==> src/rtl/fetch_seq_pkg.sv <==
// fetch_pkg: shared state and branch-condition encodings for the fetch sequencer
package fetch_pkg;
  typedef enum logic [1:0] {IDLE, RUN, DONE} state_t;
  localparam logic [1:0] COND_ALWAYS = 2'b00;
  localparam logic [1:0] COND_Z      = 2'b01;
  localparam logic [1:0] COND_NZ     = 2'b10;
  localparam logic [1:0] COND_PAR    = 2'b11;
  function automatic logic cond_true(input logic [1:0] c, input logic z, input logic p);
    return c == COND_ALWAYS ? 1'b1 : c == COND_Z ? z : c == COND_NZ ? !z : p;
  endfunction
endpackage

==> src/rtl/fetch_seq_if.sv <==
// fetch_seq_if: host handshake, decoded control and fetch outputs of the sequencer
interface fetch_seq_if #(parameter int D = 10, parameter int C = 16) ();
  logic         req;
  logic [D-1:0] start_addr;
  logic         stall;
  logic         halt;
  logic         jump_en;
  logic         jump_rel;
  logic [1:0]   cond;
  logic         zero_f;
  logic         pari_f;
  logic         call;
  logic         ret;
  logic [D-1:0] target;
  logic [D-1:0] prog_ctr;
  logic         fetch_valid;
  logic         done;
  logic         err;
  logic [C-1:0] instr_cnt;
  modport slave (
    input  req, start_addr, stall, halt, jump_en, jump_rel, cond, zero_f, pari_f, call, ret, target,
    output prog_ctr, fetch_valid, done, err, instr_cnt
  );
  modport master (
    output req, start_addr, stall, halt, jump_en, jump_rel, cond, zero_f, pari_f, call, ret, target,
    input  prog_ctr, fetch_valid, done, err, instr_cnt
  );
endinterface

==> src/rtl/fetch_seq_ret_stack.sv <==
// ret_stack: LIFO of return addresses; top entry is always visible on dout
module ret_stack #(
  parameter int D  = 10,
  parameter int SD = 4
) (
  input  logic         clk,
  input  logic         reset,
  input  logic         push,
  input  logic         pop,
  input  logic         clr,
  input  logic [D-1:0] din,
  output logic [D-1:0] dout,
  output logic         full,
  output logic         empty
);
  localparam int PW = $clog2(SD + 1);
  localparam int AW = SD > 1 ? $clog2(SD) : 1;
  logic [PW-1:0] r_sp;
  logic [PW-1:0] w_sp_dec;
  logic [D-1:0]  r_mem [2**AW];
  logic [AW-1:0] w_wa;
  logic [AW-1:0] w_ra;
  assign w_sp_dec = r_sp - PW'(1);
  assign w_wa     = r_sp[AW-1:0];
  assign w_ra     = w_sp_dec[AW-1:0];
  assign full     = r_sp == PW'(SD);
  assign empty    = r_sp == '0;
  assign dout     = r_mem[w_ra];
  // stack pointer: clear wins, pop wins over push, guarded against over/underflow
  always_ff @(posedge clk or negedge reset)
    if (!reset) r_sp <= '0;
    else if (clr) r_sp <= '0;
    else if (pop && !empty) r_sp <= w_sp_dec;
    else if (push && !full) r_sp <= r_sp + PW'(1);
  // storage: entries above the pointer are don't-care, so no reset needed
  always_ff @(posedge clk)
    if (push && !full && !pop && !clr) r_mem[w_wa] <= din;
endmodule

==> src/rtl/fetch_seq.sv <==
// fetch_seq: program counter, start/finish handshake, jumps and call/return stack
module fetch_seq
  import fetch_pkg::*;
#(
  parameter int D  = 10,
  parameter int SD = 4,
  parameter int C  = 16
) (
  input logic       clk,
  input logic       reset,
  fetch_seq_if.slave bus
);
  state_t       r_state, w_state_nxt;
  logic [D-1:0] r_pc, w_pc_nxt, w_pc_inc, w_top;
  logic [C-1:0] r_cnt;
  logic         r_err, w_err_set;
  logic         w_push, w_pop, w_clr, w_full, w_empty;
  logic         w_go, w_accept;
  assign w_pc_inc        = r_pc + D'(1);
  assign w_go            = r_state == RUN && !bus.stall;
  assign w_accept        = r_state == IDLE && bus.req;
  assign bus.prog_ctr    = r_pc;
  assign bus.fetch_valid = r_state == RUN;
  assign bus.done        = r_state == DONE;
  assign bus.err         = r_err;
  assign bus.instr_cnt   = r_cnt;
  ret_stack #(.D(D), .SD(SD)) u_stack (
    .clk  (clk),
    .reset(reset),
    .push (w_push),
    .pop  (w_pop),
    .clr  (w_clr),
    .din  (w_pc_inc),
    .dout (w_top),
    .full (w_full),
    .empty(w_empty)
  );
  // next state, next PC and stack commands; one action per non-stalled RUN cycle
  always_comb begin
    w_state_nxt = r_state;
    w_pc_nxt    = r_pc;
    w_push      = 1'b0;
    w_pop       = 1'b0;
    w_clr       = 1'b0;
    w_err_set   = 1'b0;
    case (r_state)
      IDLE: if (bus.req) begin
        w_state_nxt = RUN;
        w_pc_nxt    = bus.start_addr;
        w_clr       = 1'b1;
      end
      RUN: if (!bus.stall) begin
        if (bus.halt) w_state_nxt = DONE;
        else if (bus.ret) begin
          if (w_empty) begin
            w_err_set   = 1'b1;
            w_state_nxt = DONE;
          end else begin
            w_pc_nxt = w_top;
            w_pop    = 1'b1;
          end
        end else if (bus.call) begin
          if (w_full) begin
            w_err_set   = 1'b1;
            w_state_nxt = DONE;
          end else begin
            w_pc_nxt = bus.target;
            w_push   = 1'b1;
          end
        end else if (bus.jump_en && cond_true(bus.cond, bus.zero_f, bus.pari_f))
          w_pc_nxt = bus.jump_rel ? r_pc + bus.target : bus.target;
        else w_pc_nxt = w_pc_inc;
      end
      DONE: if (!bus.req) w_state_nxt = IDLE;
      default: w_state_nxt = IDLE;
    endcase
  end
  // state and program counter registers
  always_ff @(posedge clk or negedge reset)
    if (!reset) begin
      r_state <= IDLE;
      r_pc    <= '0;
    end else begin
      r_state <= w_state_nxt;
      r_pc    <= w_pc_nxt;
    end
  // sticky fault flag and saturating retire counter, both cleared on an accepted request
  always_ff @(posedge clk or negedge reset)
    if (!reset) begin
      r_err <= 1'b0;
      r_cnt <= '0;
    end else if (w_accept) begin
      r_err <= 1'b0;
      r_cnt <= '0;
    end else begin
      if (w_err_set) r_err <= 1'b1;
      if (w_go && r_cnt != '1) r_cnt <= r_cnt + C'(1);
    end
endmodule

==> src/flat_wrapper.sv <==
// flat-port wrapper written by rule: the top's interface ports become plain ports
module fetch_seq_flat import fetch_pkg::*;
#(
  parameter int D  = 10,
  parameter int SD = 4,
  parameter int C  = 16
)
  (clk, reset, bus_req, bus_start_addr, bus_stall, bus_halt, bus_jump_en, bus_jump_rel, bus_cond, bus_zero_f, bus_pari_f, bus_call, bus_ret, bus_target, bus_prog_ctr, bus_fetch_valid, bus_done, bus_err, bus_instr_cnt);
  fetch_seq_if #(.D(D), .C(C)) bus_i ();
  input logic clk;
  input logic reset;
  input wire logic [$bits(bus_i.req)-1:0] bus_req;
  input wire logic [$bits(bus_i.start_addr)-1:0] bus_start_addr;
  input wire logic [$bits(bus_i.stall)-1:0] bus_stall;
  input wire logic [$bits(bus_i.halt)-1:0] bus_halt;
  input wire logic [$bits(bus_i.jump_en)-1:0] bus_jump_en;
  input wire logic [$bits(bus_i.jump_rel)-1:0] bus_jump_rel;
  input wire logic [$bits(bus_i.cond)-1:0] bus_cond;
  input wire logic [$bits(bus_i.zero_f)-1:0] bus_zero_f;
  input wire logic [$bits(bus_i.pari_f)-1:0] bus_pari_f;
  input wire logic [$bits(bus_i.call)-1:0] bus_call;
  input wire logic [$bits(bus_i.ret)-1:0] bus_ret;
  input wire logic [$bits(bus_i.target)-1:0] bus_target;
  output wire logic [$bits(bus_i.prog_ctr)-1:0] bus_prog_ctr;
  output wire logic [$bits(bus_i.fetch_valid)-1:0] bus_fetch_valid;
  output wire logic [$bits(bus_i.done)-1:0] bus_done;
  output wire logic [$bits(bus_i.err)-1:0] bus_err;
  output wire logic [$bits(bus_i.instr_cnt)-1:0] bus_instr_cnt;
  assign bus_i.req = bus_req;
  assign bus_i.start_addr = bus_start_addr;
  assign bus_i.stall = bus_stall;
  assign bus_i.halt = bus_halt;
  assign bus_i.jump_en = bus_jump_en;
  assign bus_i.jump_rel = bus_jump_rel;
  assign bus_i.cond = bus_cond;
  assign bus_i.zero_f = bus_zero_f;
  assign bus_i.pari_f = bus_pari_f;
  assign bus_i.call = bus_call;
  assign bus_i.ret = bus_ret;
  assign bus_i.target = bus_target;
  assign bus_prog_ctr = bus_i.prog_ctr;
  assign bus_fetch_valid = bus_i.fetch_valid;
  assign bus_done = bus_i.done;
  assign bus_err = bus_i.err;
  assign bus_instr_cnt = bus_i.instr_cnt;
  fetch_seq #(.D(D), .SD(SD), .C(C)) u_core (.clk(clk), .reset(reset), .bus(bus_i));
endmodule
==> config.mk <==
export PLATFORM = asap7
export DESIGN_NAME = fetch_seq_flat
export DESIGN_NICKNAME = d
export VERILOG_FILES = /design/src/rtl/fetch_seq_pkg.sv /design/src/rtl/fetch_seq_if.sv /design/src/rtl/fetch_seq_ret_stack.sv /design/src/rtl/fetch_seq.sv /design/src/flat_wrapper.sv
export SDC_FILE = /design/constraint.sdc
export NUM_CORES = 1
export LEC_CHECK = 0
export ABC_CLOCK_PERIOD_IN_PS = 1190
export BUFFER_PORTS_ARGS = -buffer_cell BUFx2_ASAP7_75t_R
export CAP_MARGIN = 30
export CORE_MARGIN = 2.5
export CORE_UTILIZATION = 30
export CORNER = WC
export CTS_CLUSTER_SIZE = 28
export DETAILED_ROUTE_END_ITERATION = 8
export GPL_ROUTABILITY_DRIVEN = 0
export PLACE_DENSITY = 0.57
export SYNTH_ARGS = -nofsm -noshare
export SYNTH_HDL_FRONTEND = slang
export SYNTH_SLANG_ARGS = --single-unit
export TNS_END_PERCENT = 1
==> constraint.sdc <==
# times in ps, capacitances in fF
create_clock -name clk -period 1190 [get_ports clk]
set_input_delay 59.5 -clock clk [delete_from_list [all_inputs] [get_ports clk]]
set_output_delay 59.5 -clock clk [all_outputs]
set_load 0.5 [all_outputs]
==> results_dict.tcl, run 1 <==
set metrics [dict create \
    status "completed" \
    ir_drop_v 0.00111 \
    die_h_um 20.3 \
    cts_setup_buffers 0 \
    min_path_type "input port to register" \
    maxSlewHeadroom_pct 13.9 \
    root_buffer "BUFx4" \
    cts.clk_slew.worst_paths_ps 35 \
    route.detailed.drc 0 \
    critPathMaxStageDelay_ps 130 \
    via_per_inst 7.15 \
    path_class "register to register" \
    rr_worst_depth 7 \
    register_area_um2 23.8 \
    leakagePower_nw 808 \
    setup_ws_ps 538 \
    grt_pass1_wl_um 2630 \
    htree_levels 3 \
    cts_buffers 9 \
    r2r-start "u_core.bus.instr_cnt[9]" \
    p_per_area_nw_per_um2 4370 \
    synth_cell_types 39 \
    ctsResizeCount 0 \
    syn_inst 567 \
    dr.pass1.iters 4 \
    clock-sinks 72 \
    worstPathArrival_ps 719 \
    grt_max_degree 49 \
    die_width_um 20.3 \
    ant_nets 0 \
    die_area_um2 411 \
    grt_pass1_vias 4895 \
    tightest_slew_ps 275 \
    synth_area_per_cell_um2 0.123 \
    sw_frac_of_total_pct 39.0 \
    ios 62 \
    rsz0062_at_grt "false" \
    path_cells "OR4x1 > OR4x1 > OR5x1 > OAI21x1 > AND2x4 > OR3x1 > AND3x2" \
    startpoint_type "register" \
    place.port_buffers 61 \
    min-delay-start "bus_halt" \
    min_period_ps 652 \
    critical_path_required_ps 1257 \
    crit_end "u_core.bus.instr_cnt[1]" \
    seqPwrFrac_pct 32.8 \
    clock_path_buffers 2 \
    diodes 0 \
    end_kind "register" \
    yosysWarningCount 1 \
    wl_m2_um 676 \
    max_freq_mhz 1530 \
    grt_usage_pct 5.00 \
    r2r_setup_slack_ps 538 \
    clock_power_share_pct 12.3 \
    multi_input_area_um2 40.7 \
    cp_max_fo 13 \
    setup_tns_ps 0 \
    hold_violations 0 \
    max_cap_viol_count 0 \
    ys_seq_area_share_pct 34.0 \
    rr_endpoint "u_core.bus.instr_cnt[1]" \
    place_ws_ps 543 \
    finalCritPeriodShare_pct 54.8 \
    p_comb_share_pct 55.0 \
    drive_gt1_share_pct 30.6 \
    wl_per_cell_um 2.28 \
    drtIter0Drc 83 \
    ys_ff_latch 72 \
    cpMostUsedCell "OR4x1" \
    coreArea_um2 225 \
    slew_violations 0 \
    wl_m3_um 840 \
    vias 5412 \
    num_rows 55 \
    routed-wl-m4_um 118 \
    start_util_pct 31.0 \
    finalClockSkew_ps 6.68 \
    wl_um 1730 \
    fin_nets 676 \
    synth_area_um2 69.9 \
    critical_path.startpoint "u_core.bus.instr_cnt[9]" \
    cts_hold_buf 0 \
    cp_slowest_cell "DFFASRHQNx1" \
    p_switching_w 0.000134 \
    syn2layout_area_growth_pct 12.7 \
    hpwlAfterDp_um 1300 \
    grt.overflow.total 0 \
    p_int_w 0.000209 \
    cts_tree "done" \
    clock_latency_ps 95 \
    setup_viol 0 \
    fillerInstances 1100 \
]
-- cell usage after synthesis --
| master | instances | area share (%) |
|---|---|---|
| AND2x2 | 29 | 3.6 |
| AND2x4 | 1 | 0.21 |
| AND3x1 | 21 | 2.6 |
| AND3x2 | 1 | 0.15 |
| AND4x1 | 4 | 0.58 |
| AND5x1 | 1 | 0.17 |
| AO21x1 | 74 | 9.3 |
| AO221x1 | 14 | 2.9 |
| AO222x2 | 1 | 0.25 |
| AO22x1 | 7 | 1.3 |
| AO31x2 | 1 | 0.33 |
| AO32x1 | 4 | 0.67 |
| AOI211x1 | 2 | 0.50 |
| AOI21x1 | 7 | 1.2 |
| AOI221x1 | 1 | 0.29 |
| AOI22x1 | 8 | 1.7 |
| BUFx2 | 29 | 3.0 |
| BUFx3 | 2 | 0.25 |
| DFFASRHQNx1 | 32 | 17 |
| DFFHQNx1 | 40 | 17 |
| FAx1 | 1 | 0.29 |
| INVx1 | 68 | 4.3 |
| INVx2 | 2 | 0.17 |
| MAJx2 | 3 | 0.56 |
| NAND2x1 | 48 | 6.0 |
| NOR2x1 | 31 | 3.9 |
| NOR3x1 | 1 | 0.23 |
| OA211x2 | 20 | 3.3 |
| OA21x2 | 27 | 3.9 |
| OA222x2 | 1 | 0.25 |
| OAI21x1 | 17 | 2.8 |
| OAI22x1 | 2 | 0.42 |
| OR2x2 | 11 | 1.4 |
| OR3x1 | 24 | 3.0 |
| OR4x1 | 8 | 1.2 |
| OR5x1 | 2 | 0.33 |
| TIEHIx1 | 1 | 0.063 |
| XNOR2x2 | 16 | 3.7 |
| XOR2x2 | 5 | 1.1 |
-- stage by stage --
| stage | hold WS [ps] | total power, W | util [%] | area [um^2] | cells |
|---|---|---|---|---|---|
| after CTS | 5.25 | 0.000345 | 35.0 | 78.8 | 757 |
| after floorplan | 31.3 | 0.000274 | - | 71.3 | 598 |
| final | 8.49 | 0.000344 | 35.0 | 78.8 | 757 |
| after global placement | 86.0 | 0.000302 | 34.1 | 76.9 | 741 |
| after detailed placement | 85.8 | 0.000304 | 34.1 | 76.9 | 741 |
| after global routing | 3.92 | 0.000358 | 35.0 | 78.8 | 757 |
-- area by class of cell --
class	count	share of cell area, %
clock buffer	13	2.11
clock inverter	3	0.315
inverter	70	3.92
multi-input combinational	393	51.6
sequential	72	30.2
tap	110	4.07
tie	32	1.78
timing repair buffer	64	5.94
-- cell families (layout without fill, tap and decap cells) --
group / Yosys count / count (layout) / synth area share, %
AO/OA/AOI/OAI: 186 / 186 / 29.2
XOR/XNOR: 21 / 21 / 4.82
adder cells (fa/ha/maj): 4 / 4 / 0.855
buffers and inverters: 101 / 150 / 7.70
flip-flops: 72 / 72 / 34.0
other: 1 / 32 / 0.0626
AND/OR/NAND/NOR: 182 / 182 / 23.4
-- power groups by stage --
stage	clock network [W]	registers (W)	logic, W
after floorplan	0	0.000109	0.000165
after global placement	0	0.000115	0.000188
after detailed placement	0	0.000115	0.000189
after CTS	0.0000427	0.000113	0.000190
after global routing	0.0000445	0.000115	0.000199
final	0.0000422	0.000113	0.000189
-- worst max-delay path, delay by kind of cell (launching register included) --
family / cells / cell delay (ps)
flops: 1 / 130
simple gates: 6 / 402
compound gates: 1 / 92
-- worst min-delay path by stage --
stage          cells after the start             end
3_5_place_dp                       1  u_core.bus.err
2_1_floorplan                      0  u_core.bus.err
5_1_grt                            3  u_core.bus.err
6_report                           3  u_core.bus.err
3_3_place_gp                       1  u_core.bus.err
4_1_cts                            3  u_core.bus.err
-- registers in the layout (all words and copies together), names as in the netlist --
register,flops
u_core.r_state,2
u_core.bus.instr_cnt,16
u_core.u_stack.r_sp,3
u_core.bus.prog_ctr,10
u_core.bus.err,1
u_core.u_stack.r_mem,40
-- routing by layer --
metal | GRT usage, % | vias up | part of all wire (%)
M6 | 0 | 0 | 0
M2 | 11.1 | 3000 | 39
M1 | - | 2071 | -
M4 | 1.39 | 54 | 6.8
M3 | 9.97 | 287 | 49
M7 | 0 | - | 0
M5 | 1.85 | 0 | 5.2
-- placed cells by master, fill, tap and decap left out, types with 2 or more instances in the layout --
cell and n:
AOI211x1 2, XOR2x2 5, OR3x1 24, OA211x2 20
DFFASRHQNx1 32, XNOR2x2 16, INVx2 2, OAI21x1 17
OA21x2 27, AO32x1 4, DFFHQNx1 40, OR4x1 8
AO22x1 7, TIEHIx1 32, NOR2x1 31, BUFx4 9
AND2x2 29, OR5x1 2, BUFx2 64, NAND2x1 48
OR2x2 11, MAJx2 3, AO221x1 14, BUFx4f 2
AO21x1 74, OAI22x1 2, AND3x1 21, INVx1 68
INVx3 2, AND4x1 4, AOI22x1 8, AOI21x1 7
No activity file was read; power rests on OpenSTA's default activity.
==> inputs of run 2 (changes only) <==
ABC_CLOCK_PERIOD_IN_PS = 620   (was 1190)
clock period = 620 ps   (was 1190 ps; I/O delays follow)
==> run 2 against run 1 <==
Against the previous run: the flow now finishes with violations (hold timing); critical path type unchanged; count of clock-buffer cells in the layout grew 1; sequential share of layout area decreased by 0.64 points; register-to-register slack got worse by 480 ps; clock power is 92% higher; non-clock buffer count rose by 23; worst hold slack got worse by 9.3 ps; highest routed layer unchanged; combinational power rose by 97%; sequential cell count did not move.
==> results_dict.tcl, run 2 (same netlist as run 1, synthesis figures left out) <==
set metrics [dict create \
    status "finished, violations left" \
    violations "hold timing" \
    seqPwrFrac_pct 31.8 \
    setup_tns_ps 0 \
    cts.clk_slew.worst_paths_ps 35 \
    maxSlewHeadroom_pct 27.6 \
    final_cells 780 \
    worstPathArrival_ps 625 \
    place.port_buffers 61 \
    clock-sinks 72 \
    grt_pass1_vias 5014 \
    clock_path_buffers 2 \
    startpoint_type "register" \
    p_switching_w 0.000257 \
    clock_power_share_pct 12.1 \
    finalCritPeriodShare_pct 90.2 \
    place_inst 757 \
    p_comb_share_pct 56.0 \
    drtIter0Drc 127 \
    wl_per_cell_um 2.20 \
    rr_endpoint "u_core.bus.instr_cnt[1]" \
    rsz0062_at_grt "false" \
    hold_violations 2 \
    finalClockSkew_ps 7.34 \
    route.detailed.drc 0 \
    critical_path_required_ps 686 \
    fin_nets 699 \
    max_cap_viol_count 0 \
    root_buffer "BUFx4" \
    num_rows 55 \
    tightest_slew_ps 232 \
    cts_tree "done" \
    final_cell_mix "89 x BUFx2, 74 x AO21x1, 68 x INVx1, 48 x NAND2x1, 40 x DFFHQNx1" \
    start_util_pct 31.0 \
    cp_max_fo 9 \
    leakagePower_nw 836 \
    wl_um 1720 \
    r2r-start "u_core.bus.instr_cnt[4]" \
    dr.pass1.iters 5 \
    slew_violations 0 \
    ir_drop_v 0.00215 \
    end_kind "register" \
    design_area_um2 80.5 \
    max_freq_mhz 1790 \
    largest_reg_flops 40 \
    diodes 0 \
    p_per_area_nw_per_um2 8280 \
    hold-worst-slack_ps -0.792 \
    setup_viol 0 \
    ant_nets 0 \
    cts_setup_buffers 0 \
    sw_frac_of_total_pct 38.6 \
    cts_buffers 9 \
    r2r_setup_slack_ps 61 \
    path_class "register to register" \
    hpwlAfterDp_um 1350 \
    p_int_w 0.000409 \
    vias 5439 \
    grt_usage_pct 4.99 \
    dpl_cell_area_um2 78.0 \
    regMostFlops "u_core.u_stack.r_mem" \
    grt.overflow.total 0 \
    clock_latency_ps 95 \
    rr_worst_depth 7 \
    die_h_um 20.3 \
    syn2layout_area_growth_pct 15.1 \
    grt_max_degree 33 \
    grt_pass1_wl_um 2640 \
    coreArea_um2 225 \
    ios 62 \
    final_common_cell "BUFx2" \
    drive_gt1_share_pct 33.0 \
    min_path_type "input port to asynchronous set/reset pin" \
    die_width_um 20.3 \
    htree_levels 3 \
    die_area_um2 411 \
    via_per_inst 6.97 \
    min_period_ps 559 \
]
run 2: layout make-up:
type | count | area [um^2]
flip-flops and latches | 72 | 23.8
fillers | 1099 | 145
inverters | 70 | 3.09
repair buffers | 87 | 6.36
tie cells | 32 | 1.40
multi-input cells | 393 | 40.7
clock buffers | 14 | 1.78
clock inverters | 2 | 0.146
well taps | 110 | 3.21
run 2: power by group through the flow:
stage	sequential (W)	combinational (W)	clock (W)
finish	0.000212	0.000373	0.0000809
CTS	0.000212	0.000375	0.0000824
global placement	0.000216	0.000372	0
global route	0.000215	0.000394	0.0000856
detailed placement	0.000216	0.000374	0
floorplan	0.000208	0.000317	0
run 2: worst max path at each step:
stage | start | end | slack [ps] | cells after the start
after floorplan | u_core.bus.prog_ctr[0] | u_core.bus.prog_ctr[8] | 41 | 12
after global placement | u_core.bus.prog_ctr[0] | u_core.bus.prog_ctr[9] | 73 | 9
after detailed placement | u_core.bus.instr_cnt[4] | u_core.bus.instr_cnt[1] | 68 | 7
after CTS | u_core.bus.instr_cnt[4] | u_core.bus.instr_cnt[1] | 63 | 7
after global routing | u_core.bus.instr_cnt[4] | u_core.bus.instr_cnt[1] | 45 | 7
final | u_core.bus.instr_cnt[4] | u_core.bus.instr_cnt[1] | 61 | 7
run 2: critical path, stage by stage (launching register included):
cell and delay (ps):
DFFASRHQNx1 116, OR3x1 62, OR4x1 66, OR5x1 92, OAI21x1 57, AND2x4 57
OR3x1 36, AND3x2 43
run 2: per-stage QoR:
step | worst slack [ps] | utilization (%) | power (W)
3_5_place_dp | 68.2 | 34.6 | 0.000590
2_1_floorplan | 40.8 | - | 0.000525
3_3_place_gp | 72.5 | 34.6 | 0.000588
6_report | 60.9 | 35.7 | 0.000666
4_1_cts | 62.7 | 35.6 | 0.000670
5_1_grt | 45.0 | 35.7 | 0.000695
run 2: repair_timing:
action                                 CTS  global route
hold buffers                             5             2
endpoints found under the hold margin   36             2
resized for setup                        0             0
run 2: layer usage:
metal	wire, um	global-route usage [%]	vias to the layer above
M2	695	11.1	3014
M3	831	9.93	253
M4	104	1.28	55
M5	87	1.95	0
M6	0	0	0
M1	-	-	2117
M7	0	0	-
==> inputs of run 3 (changes only) <==
CELL_PAD_IN_SITES_DETAIL_PLACEMENT = 1   (was unset)
CELL_PAD_IN_SITES_GLOBAL_PLACEMENT = 1   (was unset)
PLACE_DENSITY = 0.66   (was 0.57)
==> run 3 against run 2 <==
Against the previous run: highest routed layer is now M6; worst setup slack worse by 11 ps; register-to-register slack worse by 11 ps; fmax down 1.9%; clock power down 2.6%; sequential cell count unchanged; sequential power about the same; the run now ends clean.
==> results_dict.tcl, run 3 (same netlist as run 1, synthesis figures left out) <==
set metrics [dict create \
    status "completed" \
    cts_buffers 9 \
    path_class "register to register" \
    clock_latency_ps 95 \
    setup_ws_ps 49.8 \
    crit_buf_inv 1 \
    wl_per_cell_um 2.40 \
    via_per_inst 7.16 \
    cp_slowest_cell "DFFASRHQNx1" \
    maxSlewHeadroom_pct 26.8 \
    startpoint_type "register" \
    final_cells 785 \
    cp_top_family "simple AND/OR/NAND/NOR gates" \
    critPathMaxStageDelay_ps 118 \
    grt_util_m3_pct 11.2 \
    ir_drop_v 0.00209 \
    route.detailed.drc 0 \
    die_width_um 20.3 \
    m2_usage_pct 12.1 \
    largest_reg_flops 40 \
    dr.pass1.iters 3 \
    grt_pass1_wl_um 2890 \
    ctsResizeCount 0 \
    design_area_um2 80.7 \
    syn2layout_area_growth_pct 15.5 \
    end_kind "register" \
    final_core_util_pct 35.8 \
    cp.depth 7 \
    start_util_pct 31.0 \
    cp_max_fo 8 \
    coreArea_um2 225 \
    path_cells "OR3x1 > OR4x1 > OR5x1 > OAI21x1 > BUFx2 > AO21x1 > AND3x1" \
    wl_um 1890 \
    min_path_type "input port to asynchronous set/reset pin" \
    final_cell_mix "94 x BUFx2, 74 x AO21x1, 68 x INVx1, 48 x NAND2x1, 40 x DFFHQNx1" \
    num_rows 55 \
    die_h_um 20.3 \
    htree_levels 3 \
    dpl_cell_area_um2 78.3 \
    cts.clk_slew.worst_paths_ps 37 \
    rr_worst_depth 7 \
    place_ws_ps 49.4 \
    regMostFlops "u_core.u_stack.r_mem" \
    slew_violations 0 \
    place.port_buffers 61 \
    root_buffer "BUFx4" \
    max_cap_viol_count 0 \
    ios 62 \
    final_common_cell "BUFx2" \
    grt.overflow.total 0 \
    setup_tns_ps 0 \
    drive_gt1_share_pct 33.5 \
    finalCritPeriodShare_pct 92.0 \
    drtIter0Drc 132 \
    grt_pass1_vias 5323 \
    worstPathArrival_ps 640 \
    clock_path_buffers 2 \
    die_area_um2 411 \
    cts_tree "done" \
    grt_max_degree 33 \
    hold_violations 0 \
    hpwlAfterDp_um 1460 \
    m4_usage_pct 1.55 \
    p_per_area_nw_per_um2 8300 \
    ant_nets 0 \
    vias 5621 \
    grt_usage_pct 5.49 \
    finalClockSkew_ps 6.73 \
    setup_viol 0 \
    diodes 0 \
    r2r_setup_slack_ps 50 \
    place_inst 761 \
    tightest_slew_ps 234 \
    fin_nets 704 \
    gr-max-usage-layer "M2" \
    critical_path_required_ps 690 \
    min_period_ps 570 \
    max_freq_mhz 1750 \
    clock-sinks 72 \
    rsz0062_at_grt "false" \
    leakagePower_nw 840 \
]
run 3: cell type report:
type | instances | area [um^2]
tie | 32 | 1.40
tap | 110 | 3.21
fill | 1376 | 145
multi-input combinational | 393 | 40.7
clock buffer | 13 | 1.60
clock inverter | 3 | 0.219
timing repair buffer | 92 | 6.71
sequential | 72 | 23.8
inverter | 70 | 3.09
run 3: what timing repair did:
| action | 4_1_cts | 5_1_grt |
|---|---|---|
| setup buffers | 0 | 0 |
| hold endpoints to repair | 38 | 0 |
| hold buffers | 8 | 0 |
| setup endpoints to repair | 0 | 0 |
run 3: report_power, final:
group | switching [W] | leakage [nW] | internal (W) | total [W]
Combinational | 0.000185 | 614 | 0.000193 | 0.000378
Clock | 0.0000395 | 31.5 | 0.0000393 | 0.0000788
Sequential | 0.0000390 | 194 | 0.000174 | 0.000213
Total | 0.000263 | 840 | 0.000406 | 0.000670
run 3: metrics by stage:
step	total power [W]	hold slack [ps]
2_1_floorplan	0.000525	2.75
3_3_place_gp	0.000590	82.3
3_5_place_dp	0.000595	83.0
4_1_cts	0.000673	3.87
5_1_grt	0.000699	0.278
6_report	0.000670	1.14
run 3: worst paths after layout:
kind                                          from                      end
max                        u_core.bus.instr_cnt[4]  u_core.bus.instr_cnt[2]
min                                          reset  u_core.bus.instr_cnt[7]
max reg2reg                u_core.bus.instr_cnt[4]  u_core.bus.instr_cnt[2]
min reg2reg                         u_core.bus.err           u_core.bus.err
max in group asynchronous                    reset   u_core.u_stack.r_sp[0]
min in group clk                 bus_start_addr[6]   u_core.bus.prog_ctr[6]
run 3: worst register-to-register path, stage by stage (launching register included):
cell and delay, ps:
DFFASRHQNx1 118, OR3x1 64, OR4x1 67, OR5x1 92
OAI21x1 54, BUFx2 68, AO21x1 45, AND3x1 39
run 3: per-layer routing:
metal	part of all wire, %	vias up	wire [um]
M4	6.7	56	126
M2	39	3190	739
M5	4.3	2	82
M7	0	-	0
M6	0.053	0	1
M3	50	246	937
M1	-	2127	-
